==> src/rtl/serial_alu_seq_pkg.sv <==
// Shared encodings for the bit-serial add/subtract sequencer.
package serial_alu_seq_pkg;

  localparam logic [1:0] ST_IDLE = 2'd0;
  localparam logic [1:0] ST_RUN  = 2'd1;
  localparam logic [1:0] ST_DONE = 2'd2;

  localparam logic OP_ADD = 1'b0;
  localparam logic OP_SUB = 1'b1;

  typedef enum logic [1:0] {
    S_IDLE = ST_IDLE,
    S_RUN  = ST_RUN,
    S_DONE = ST_DONE
  } state_e;

endpackage

==> src/rtl/serial_alu_seq_add1b.sv <==
// One-bit full adder: the single arithmetic cell reused every cycle.
module add1b (
  input  logic a,
  input  logic b,
  input  logic ci,
  output logic r,
  output logic co
);

  assign r  = a ^ b ^ ci;
  assign co = (a & b) | (ci & (a ^ b));

endmodule

==> src/rtl/serial_alu_seq.sv <==
// Bit-serial add/subtract sequencer: streams two latched operands LSB-first
// through one full adder, then reports result, carry and signed overflow.
module serial_alu_seq
  import serial_alu_seq_pkg::*;
#(
  parameter int WIDTH = 8
) (
  input  logic             clk,
  input  logic             rst,
  input  logic             start,
  input  logic             sub,
  input  logic [WIDTH-1:0] a,
  input  logic [WIDTH-1:0] b,
  output logic             busy,
  output logic             done,
  output logic [WIDTH-1:0] r,
  output logic             co,
  output logic             ovf
);

  localparam int CW = (WIDTH > 1) ? $clog2(WIDTH) : 1;

  state_e           state_q, state_d;
  logic [WIDTH-1:0] asa_q, asa_d;
  logic [WIDTH-1:0] bsb_q, bsb_d;
  logic [WIDTH-1:0] rsh_q, rsh_d;
  logic [WIDTH-1:0] r_q, r_d;
  logic [CW-1:0]    count_q, count_d;
  logic             cy_q, cy_d;
  logic             co_q, co_d;
  logic             ovf_q, ovf_d;

  logic             fa_r;
  logic             fa_co;

  add1b u_add1b (
    .a  (asa_q[0]),
    .b  (bsb_q[0]),
    .ci (cy_q),
    .r  (fa_r),
    .co (fa_co)
  );

  // Next-state and datapath updates; a new request is taken from IDLE or DONE.
  always_comb begin
    state_d = state_q;
    asa_d   = asa_q;
    bsb_d   = bsb_q;
    rsh_d   = rsh_q;
    r_d     = r_q;
    count_d = count_q;
    cy_d    = cy_q;
    co_d    = co_q;
    ovf_d   = ovf_q;

    case (state_q)
      S_RUN: begin
        rsh_d   = {fa_r, rsh_q[WIDTH-1:1]};
        cy_d    = fa_co;
        asa_d   = {1'b0, asa_q[WIDTH-1:1]};
        bsb_d   = {1'b0, bsb_q[WIDTH-1:1]};
        count_d = count_q + CW'(1);
        if (count_q == CW'(WIDTH - 1)) begin
          // MSB step: cy_q is the carry into the sign bit
          r_d     = {fa_r, rsh_q[WIDTH-1:1]};
          co_d    = fa_co;
          ovf_d   = fa_co ^ cy_q;
          state_d = S_DONE;
        end
      end
      default: begin
        if (state_q == S_DONE) state_d = S_IDLE;
        if (start) begin
          // subtraction is a + ~b + 1: invert b and seed the carry with 1
          asa_d   = a;
          bsb_d   = (sub == OP_SUB) ? ~b : b;
          cy_d    = sub;
          count_d = '0;
          rsh_d   = '0;
          state_d = S_RUN;
        end
      end
    endcase
  end

  // State register; reset clears control and datapath alike.
  always_ff @(posedge clk) begin
    if (rst) begin
      state_q <= S_IDLE;
      asa_q   <= '0;
      bsb_q   <= '0;
      rsh_q   <= '0;
      r_q     <= '0;
      count_q <= '0;
      cy_q    <= 1'b0;
      co_q    <= 1'b0;
      ovf_q   <= 1'b0;
    end else begin
      state_q <= state_d;
      asa_q   <= asa_d;
      bsb_q   <= bsb_d;
      rsh_q   <= rsh_d;
      r_q     <= r_d;
      count_q <= count_d;
      cy_q    <= cy_d;
      co_q    <= co_d;
      ovf_q   <= ovf_d;
    end
  end

  assign busy = (state_q == S_RUN);
  assign done = (state_q == S_DONE);
  assign r    = r_q;
  assign co   = co_q;
  assign ovf  = ovf_q;

endmodule

==> config.mk <==
export PLATFORM = asap7
export DESIGN_NAME = serial_alu_seq
export DESIGN_NICKNAME = d
export VERILOG_FILES = /design/src/rtl/serial_alu_seq_pkg.sv /design/src/rtl/serial_alu_seq_add1b.sv /design/src/rtl/serial_alu_seq.sv
export SDC_FILE = /design/constraint.sdc
export NUM_CORES = 1
export LEC_CHECK = 0
export ABC_AREA = 1
export BUFFER_PORTS_ARGS = -buffer_cell BUFx2_ASAP7_75t_R
export CORE_ASPECT_RATIO = 1.25
export CORE_MARGIN = 1
export CORE_UTILIZATION = 50
export CORNER = BC
export DETAILED_ROUTE_END_ITERATION = 10
export PLACE_DENSITY = 0.7
export SLEW_MARGIN = 20
export SYNTH_ARGS = -nofsm -noshare
export SYNTH_HDL_FRONTEND = slang
export SYNTH_HIERARCHICAL = 1
export SYNTH_MINIMUM_KEEP_SIZE = 0
export SYNTH_SLANG_ARGS = --single-unit
==> constraint.sdc <==
# times in ps, capacitances in fF
create_clock -name clk -period 378 [get_ports clk]
set_input_delay 0 -clock clk [delete_from_list [all_inputs] [get_ports clk]]
set_output_delay 0 -clock clk [all_outputs]
set_load 1 [all_outputs]
## After elaboration in Yosys (flattened, before gate mapping)

Index checks and enable logic that the tools add are counted.

- Bits in registers: 40
- Bits of input ports: 20

- Add/sub/neg operators: 1
- Eq/ne operators: 4
- Mux-type cells: 15
- Bitwise operators: 7
- Reductions and logical operators: 5

Operators by type and width:

| kind | count |
|---|---|
| two-way mux 7 bit | 4 |
| two-way mux 8 bit | 3 |
| two-way mux 2 bit | 4 |
| inverter 8 bit | 1 |
| two-way mux 3 bit | 2 |
| AND reduction 2 bit | 2 |
| adder 3 x 1 -> 3 bit, second input constant | 1 |
| equality test 3 bit, second input constant | 1 |
| nonzero test 3 bit | 1 |
| bitwise XOR 1 bit | 3 |
| bitwise AND 1 bit | 2 |
| equality test 2 x 1 -> 1 bit, second input constant | 1 |
| equality test 2 bit, second input constant | 1 |
| two-way mux 1 bit | 2 |
| != test 2 x 1 -> 1 bit, second input constant | 1 |
| nonzero test 2 bit | 1 |
| OR reduction 2 bit | 1 |
| bitwise OR 1 bit | 1 |

## Logic depth before layout (Yosys ltp)

Gate-level depths: netlist (run 1).

- Depth in word-level cells: 4
- Gate-level depth with buffers: 7
- Gate-level depth less buffers: 7

## Hierarchy

The synthesis (run 1) kept the hierarchy.

Modules (own cells, without submodules):

| module | instances | cells each | area each (um2) | seq. area each (um2) |
|---|---|---|---|---|
| serial_alu_seq | 1 | 256 | 32.688 | 11.372 |
| add1b | 1 | 3 | 0.350 | 0.000 |

## Worst setup path after synthesis (run 1)

No wires, ideal clock.

- Kind: reg2reg
- Start point: register state_q[0]
- End point: register count_q[2]
- Setup time: 15.4 ps
- Arrival: 134.6 ps
- Path slack: 228.0 ps
- Cell stages (with the launch flop): 7
- Buffers on the path: 2
- Clock period less this slack: 150.0 ps
- Path through: DFFHQNx1 > BUFx6f > INVx5 > AOI21x1 > BUFx6f > NAND2x1 > AOI21x1

- Longest elaborated chain between the ends: 2
- Elaborated cells on any way between the ends: 3
- Classes of those cells: eq/ne (1); mux (1); reduce/logical (1)

RTL lines:

| element | RTL line | source |
|---|---|---|
| from (decl) | serial_alu_seq.sv:23 | `state_e state_q, state_d;` |
| from (signal assigned) | serial_alu_seq.sv:99 | `state_q <= state_d;` |
| equality test 2 x 1 -> 1 bit (*) | serial_alu_seq.sv:56 | `case (state_q)` |
| two-way mux 3 bit or nonzero test 2 bit (tied branches) | - |  |
| to (signal assigned) | serial_alu_seq.sv:104 | `count_q <= count_d;` |
| to (decl) | serial_alu_seq.sv:28 | `logic [CW-1:0] count_q, count_d;` |

Mark *: on every way between the ends. The rest lies on a longest branch, timed or not.
A chain may end at the register's enable or synchronous reset.

## Worst setup path in the final report (run 1)

- Start point: register state_q[0]
- End point: output busy

- Longest elaborated chain between the ends: 1

RTL lines:

| element | RTL line | source |
|---|---|---|
| equality test 2 x 1 -> 1 bit | serial_alu_seq.sv:111 | `assign busy = (state_q == S_RUN);` |
| to (decl) | serial_alu_seq.sv:14 | `output logic busy,` |

Every way passes these cells.

==> results of run 1 <==
==> layout make-up <==
| type | instances | area (um^2) |
|---|---|---|
| inverter | 54 | 2.54 |
| clock buffer | 7 | 0.714 |
| tap | 66 | 1.92 |
| fill | 385 | 25.7 |
| sequential | 39 | 11.4 |
| timing repair buffer | 62 | 4.55 |
| multi-input combinational | 150 | 17.7 |
==> cell usage in the layout (no fill, tap or decap) <==
cell type / Yosys / routed
NAND3x1: 10 / 10
AO21x1: 3 / 3
NAND2x1: 23 / 23
INVx5: 1 / 1
AND3x1: 2 / 2
BUFx2: 9 / 65
NAND2x2: 1 / 1
BUFx3: 3 / 2
BUFx12: 0 / 1
AND2x2: 2 / 2
OA21x2: 2 / 2
AOI22x1: 6 / 6
INVx3: 3 / 3
AOI211x1: 2 / 2
INVx1: 48 / 48
XNOR2x2: 2 / 2
DFFHQNx1: 39 / 39
AOI21x1: 45 / 45
NOR3x1: 8 / 8
BUFx4f: 1 / 1
INVx2: 2 / 2
XOR2x2: 7 / 7
NOR2x1: 18 / 18
OAI21x1: 18 / 18
FAx1: 1 / 1
==> registers in the layout, indices dropped and copies added (netlist names) <==
register / count
state_q: 2
asa_q: 8
bsb_q: 8
r: 8
ovf: 1
count_q: 3
cy_q: 1
rsh_q: 7
co: 1
==> worst min path at each step <==
stage / end / slack, ps / cells past startpoint
2_1_floorplan: asa_q[7] / 13 / 2
5_1_grt: cy_q / 2 / 5
4_1_cts: cy_q / 1 / 5
6_report: cy_q / 3 / 5
3_5_place_dp: bsb_q[7] / 22 / 2
3_3_place_gp: bsb_q[7] / 22 / 2
==> cells by family (layout without fill, tap and decap cells) <==
group	Yosys count	after routing	synth area share
DFF	39	39	0.344
adders and majority gates	1	1	0.00618
and+or+nand+nor	64	64	0.211
buffers and inverters	70	123	0.121
AOI/OAI and AO/OA	76	76	0.274
xor gates and xnor gates	9	9	0.0437
==> report_power, final <==
| part | internal [W] | switching, W | leakage, nW |
|---|---|---|---|
| clock network | 0.0000421 | 0.0000509 | 0.533 |
| registers | 0.000162 | 0.00000549 | 6.38 |
| logic | 0.0000268 | 0.0000377 | 15.0 |
| total | 0.000231 | 0.0000941 | 21.9 |
==> metal layers <==
layer / up-vias / routed length (um) / track usage
M1: 913 / - / -
M2: 1096 / 191 / 0.132
M3: 63 / 252 / 0.141
M4: 20 / 28 / 0.0257
M5: 0 / 22 / 0.0264
M6: 0 / 0 / 0
M7: - / 0 / 0
==> worst max-delay path, stage by stage (launching register included) <==
cell      delay [ps]
DFFHQNx1          80
INVx5             24
NAND2x2           15
INVx2             37
BUFx2             28
==> stage by stage <==
stage | utilization | setup WS [ps] | hold WS (ps)
after global routing | 0.601 | 137 | 2.49
after CTS | 0.601 | 146 | 0.966
after detailed placement | 0.557 | 149 | 21.8
after floorplan | - | 228 | 12.8
after global placement | 0.557 | 154 | 21.9
final | 0.601 | 146 | 2.52
==> results.yml, run 1 <==
status:
  outcome: "complete, no violations"
critical_path:
  critPathCapture: "busy"
  crit_fanout: 20
  rr_worst_depth: 5
  r2r_setup_slack_ps: 148
  crit_path_end_kind: "output pin"
  critPathKind: "reg -> out"
  r2r_end: "asa_q[1]"
  cp.arrival_ps: 232
  worst_setup_path_start_kind: "flip-flop"
  startpoint: "state_q[0]"
  r2r_start: "state_q[0]"
  worstPathRequired_ps: 378
timing:
  setup_violations: 0
  relSlewSlack: 0.500
  clock.fmax_mhz: 4310
  tns_ps: 0
  worst_pin_slew_ps: 160
  finalCriticalPeriod_ps: 232
  slew_violations: 0
  period_share: 0.614
  rsz0062_at_grt: "false"
  hold_violations: 0
  clock_skew_ps: 3.38
floorplanning:
  die_w_um: 9.27
  row_count: 33
  core_area_um2: 64.5
  chipHeight_um: 11.1
  ios: 32
  start_util: 0.512
  dieArea_um2: 103
detailed_routing:
  routed_wl_um: 495
  drt_pass1_iterations: 3
  drc: 0
  ant_nets: 0
  viasPerCell: 5.53
  num_vias: 2092
  drt-initial-drc-count: 14
  wl_per_cell_um: 1.31
power_and_ir_drop:
  vdd_drop_max_mv: 2.02
  powerDensity_nw_per_um2: 8390
  p_leak_nw: 21.9
  finalPower_w: 0.000325
clock_tree:
  htreeDepth: 2
  clk_pin_slew_ps: 25
  ctsHoldBuffers: 29
  cts_resized: 0
  clk_latency_ps: 39
  cts-root-buf: "BUFx2"
  cts.path.max_buffers: 2
  cts-buffers-inserted: 5
  cts_setup_buffers: 0
  cts_tree: "built"
  clock_sinks: 39
global_routing:
  grt_max_degree: 37
  grt_pass1_wl_um: 893
  overflow: 0
  grt_pass1_vias: 2184
  track_usage: 0.0669
synthesis:
  netlist_top_cells_count: "48 x INVx1, 45 x AOI21x1, 39 x DFFHQNx1"
  synthTopCellsByArea: "DFFHQNx1 34%, AOI21x1 16%, INVx1 6.4%"
  synth_top_area_share: 0.344
  yosys.area.top_type: "DFFHQNx1"
  avgSynthCellArea_um2: 0.128
  synth_cells: 259
  synth_seq_cells: 39
  synth_most_common_cell: "INVx1"
  yosys_warnings: 33
  synth_area_um2: 33.0
  synthArstFlopShare: 0
  synth.distinct_cells: 25
  seq_area_frac_synth: 0.344
  synth_nets: 280
  ys.flop_type: "DFFHQNx1"
placed_design:
  post-place-cells: 342
  port_buffers: 31
  placed_area_um2: 35.9
  detailed_place_hpwl_um: 339
  globalplace.congestion: 0.503
cells_and_area:
  design_area_um2: 38.8
  fin_nets: 333
  stdcell_count: 378
  n_antenna_cell: 0
  synthToLayoutAreaGrowth_pct: 17.3
  drive_gt1_frac: 0.285
hold_path:
  hold_start: "sub"
  hp-class: "in -> reg"
run:
  drv_cap: 0
Note: power is estimated with default switching activity, not from simulation.
==> run 2: changes to the inputs <==
- PLACE_DENSITY: 0.7 -> 0.73
- clock period: 378 -> 200 ps (I/O delays scaled with it)
==> run 2 against run 1 <==
Utilization grew 1.9 points. Sequential share of layout area shrank 0.88 points. Cell count grew 4.0%. Register-to-register slack got worse by 120 ps. Count of clock-buffer cells in the layout down 1. Sequential power increased by 89%. Wire length is 1.0% higher. Combinational power up 100%. Global-route usage is 0.079 points higher. Critical path type unchanged. Critical endpoint unchanged. Largest power group unchanged.
==> results.yml, run 2 (synthesis gave the netlist of run 1 again) <==
clock_tree:
  clk_latency_ps: 41
  cts-buffers-inserted: 5
  clock_sinks: 39
  cts_tree: "built"
  cts-root-buf: "BUFx2"
  clk_pin_slew_ps: 29
  cts.path.max_buffers: 2
  htreeDepth: 2
critical_path:
  r2r_end: "asa_q[2]"
  crit_path_max_incr_delay_ps: 63
  path_depth: 3
  worstPathRequired_ps: 200
  r2r_start: "state_q[0]"
  r2r_setup_slack_ps: 29
  crit_family: "flip-flops"
  slowest_stage: "DFFHQNx1"
  crit_path_end_kind: "output pin"
  path_buf_inv: 2
  startpoint: "state_q[1]"
  crit_fanout: 20
  critPathCapture: "busy"
  rr_worst_depth: 6
  cp.arrival_ps: 188
  crit_chain: "NAND2x2 -> INVx3 -> BUFx2"
  critPathKind: "reg -> out"
  worst_setup_path_start_kind: "flip-flop"
hold_path:
  hp-class: "in -> reg"
cells_and_area:
  synthToLayoutAreaGrowth_pct: 20.9
  fill_cells: 338
  fin_nets: 347
  final_common_cell: "BUFx2"
  n_antenna_cell: 0
  drive_gt1_frac: 0.318
  mostFrequentLayoutCells: "72 x BUFx2, 48 x INVx1, 45 x AOI21x1"
placed_design:
  port_buffers: 31
  detailed_place_hpwl_um: 351
  globalplace.congestion: 0.513
detailed_routing:
  route.m4.wl_um: 25
  num_vias: 2172
  route.m3.wl_um: 265
  wl_per_cell_um: 1.27
  routed_wl_um: 500
  ant_nets: 0
  drc: 0
  viasPerCell: 5.53
  drt_pass1_iterations: 2
  wl_m2_um: 188
  drt-initial-drc-count: 22
  maxUsedRoutingLayer: "M5"
timing:
  clock.fmax_mhz: 5330
  worst_pin_slew_ps: 105
  slew_violations: 0
  finalCriticalPeriod_ps: 188
  setup_violations: 0
  rsz0062_at_grt: "false"
  relSlewSlack: 0.673
  tns_ps: 0
  period_share: 0.938
  hold_violations: 0
  clock_skew_ps: 3.70
power_and_ir_drop:
  p_leak_nw: 23.1
  vdd_drop_max_mv: 3.48
  powerDensity_nw_per_um2: 15700
  finalPower_w: 0.000629
floorplanning:
  ios: 32
  dieArea_um2: 103
  start_util: 0.512
  die_w_um: 9.27
  row_count: 33
  core_area_um2: 64.5
  chipHeight_um: 11.1
status:
  outcome: "complete, no violations"
run:
  drv_cap: 0
global_routing:
  track_usage: 0.0676
  grt_pass1_wl_um: 910
  grt_max_degree: 21
  grt_pass1_vias: 2239
  overflow: 0
-- run 2: worst min path at each step --
stage,startpoint,to,cells after the start
floorplan,a[7],asa_q[7],2
detailed placement,start,bsb_q[7],2
global route,b[6],bsb_q[6],5
CTS,sub,cy_q,5
finish,rst,r[3],3
global placement,start,bsb_q[7],2
-- run 2: repair_timing --
action                     CTS  global route
gates resized for setup      0             1
hold endpoints to repair    26             1
setup endpoints to repair    0             1
setup buffers                0             0
hold buffers                35             1
-- run 2: where the power goes --
| group | switching, W | internal, W | total [W] |
|---|---|---|---|
| Combinational | 0.0000749 | 0.0000549 | 0.000130 |
| Sequential | 0.00000828 | 0.000306 | 0.000315 |
| Clock | 0.000109 | 0.0000753 | 0.000185 |
-- run 2: worst min-delay path, cell delays in order --
cell,delay [ps]
BUFx2,10
BUFx2,33
AOI21x1,10
-- run 2: cell type report --
class | instances | area, um^2 | area share
clock buffer | 6 | 0.598 | 0.0150
clock inverter | 2 | 0.175 | 0.00438
inverter | 54 | 2.55 | 0.0639
multi-input combinational | 150 | 17.7 | 0.442
sequential | 39 | 11.4 | 0.285
tap | 66 | 1.92 | 0.0482
timing repair buffer | 76 | 5.67 | 0.142
-- run 2: metal layers --
layer  track usage  up-vias
M3           0.149       62
M4          0.0222       23
M5          0.0272        0
M7               0        -
M1               -      942
M6               0        0
M2           0.129     1145
-- run 2: metrics by stage --
stage	std cells	setup WS (ps)	utilization	hold WS (ps)	area, um^2
CTS	392	0.774	0.618	0.136	39.9
floorplan	259	50.0	-	12.8	33.0
global placement	349	28.1	0.567	21.5	36.5
detailed placement	349	24.8	0.567	21.7	36.5
global route	393	6.42	0.620	0.798	39.9
finish	393	12.4	0.620	1.73	39.9
==> run 3: changes to the inputs <==
- CTS_BUF_LIST: not set -> BUFx16f_ASAP7_75t_R
==> run 3 against run 2 <==
Die area unchanged. Via count is 4.9% lower. Final area decreased by 1.9%. Critical path type unchanged. Clock skew decreased by 2.1 ps. Critical path depth did not move. Highest routed layer unchanged. Utilization fell by 1.2 points. Wire length down 7.2%. Sequential power rose by 1%. Cell count is 6.4% lower. Combinational power decreased by 9%.
==> results.yml, run 3 (synthesis gave the netlist of run 1 again) <==
hold_path:
  hp-class: "in -> reg"
detailed_routing:
  drc: 0
  drt-initial-drc-count: 21
  ant_nets: 0
  wl_per_cell_um: 1.26
  routed_wl_um: 464
  num_vias: 2065
  viasPerCell: 5.61
  drt_pass1_iterations: 2
critical_path:
  critPathKind: "reg -> out"
  worst_setup_path_start_kind: "flip-flop"
  crit_path_end_kind: "output pin"
  cp.arrival_ps: 184
  crit_fanout: 20
  worstPathRequired_ps: 200
  r2r_setup_slack_ps: 30
cells_and_area:
  final_common_cell: "INVx1"
  synthToLayoutAreaGrowth_pct: 18.6
  n_antenna_cell: 0
  fin_nets: 322
  mostFrequentLayoutCells: "48 x INVx1, 45 x AOI21x1, 42 x BUFx2"
  utilization: 0.608
  drive_gt1_frac: 0.262
  fill_cells: 338
timing:
  relSlewSlack: 0.672
  slew_violations: 0
  period_share: 0.922
  tns_ps: 0
  setup_violations: 0
  worst_pin_slew_ps: 105
  hold_violations: 0
  finalCriticalPeriod_ps: 184
  clock_skew_ps: 1.63
  rsz0062_at_grt: "false"
  clock.fmax_mhz: 5430
clock_tree:
  cts_setup_buffers: 0
  cts-buffers-inserted: 5
  htreeDepth: 2
  cts_resized: 0
  ctsHoldBuffers: 11
  clk_pin_slew_ps: 9
  cts-root-buf: "BUFx16f"
  cts.path.max_buffers: 2
  clock_sinks: 39
  cts_tree: "built"
  clk_latency_ps: 32
run:
  drv_cap: 0
power_and_ir_drop:
  p_leak_nw: 23.1
  vdd_drop_max_mv: 7.56
  powerDensity_nw_per_um2: 20500
placed_design:
  port_buffers: 31
  globalplace.congestion: 0.513
  detailed_place_hpwl_um: 351
global_routing:
  overflow: 0
  grt_pass1_vias: 2125
  grt_pass1_wl_um: 841
  track_usage: 0.0626
  grt_max_degree: 21
floorplanning:
  row_count: 33
  core_area_um2: 64.5
  die_w_um: 9.27
  ios: 32
  chipHeight_um: 11.1
  start_util: 0.512
  dieArea_um2: 103
status:
  outcome: "complete, no violations"
run 3: cell count changes in the layout (fill, tap and decap cells not counted):
cell / previous run / this run
INVx3: 5 / 4
INVx2: 1 / 3
BUFx12: 1 / 0
BUFx16f: 0 / 5
BUFx2: 72 / 42
run 3: worst max-delay path, cell delays in order (launching register included):
cell and delay [ps]:
DFFHQNx1 58, NAND2x2 25, INVx2 39, BUFx2 28
run 3: worst paths after layout:
kind,endpoint,start,depth (start not counted)
setup / recovery,busy,state_q[1],3
hold / removal,asa_q[4],rst,2
setup reg to reg,r[5],state_q[1],4
hold reg to reg,r[4],r[4],3
run 3: metrics by stage:
stage | power (W) | area [um^2] | cells | hold WS (ps) | setup slack [ps]
after floorplan | 0.000428 | 33.0 | 259 | 12.8 | 50.0
after global placement | 0.000440 | 36.5 | 349 | 21.5 | 28.1
after detailed placement | 0.000440 | 36.5 | 349 | 21.7 | 24.8
after CTS | 0.000810 | 39.2 | 368 | 2.00 | 14.6
after global routing | 0.000824 | 39.2 | 368 | 2.02 | 8.35
final | 0.000805 | 39.2 | 368 | 1.06 | 15.7
run 3: layer usage:
layer  part of all wire  global-route usage  wire, um  up-vias
M4                0.058              0.0229        27       23
M3                 0.53               0.136       244       65
M5                0.032              0.0231        15        0
M6                    0                   0         0        0
M1                    -                   -         -      892
M2                 0.38               0.121       177     1085
M7                    0                   0         0        -
run 3: layout make-up:
type / count / area (um^2) / area share
multi-input combinational: 150 / 17.7 / 0.451
inverter: 54 / 2.54 / 0.0648
tap: 66 / 1.92 / 0.0491
clock inverter: 3 / 0.233 / 0.00595
clock buffer: 5 / 1.60 / 0.0409
sequential: 39 / 11.4 / 0.290
timing repair buffer: 51 / 3.85 / 0.0983
run 3: power breakdown:
part           internal, W  switching (W)  leakage [nW]  total [W]
logic            0.0000463      0.0000717          14.9   0.000118
registers         0.000311     0.00000829          6.38   0.000319
clock network     0.000235       0.000132          1.79   0.000368
total             0.000592       0.000212          23.1   0.000805
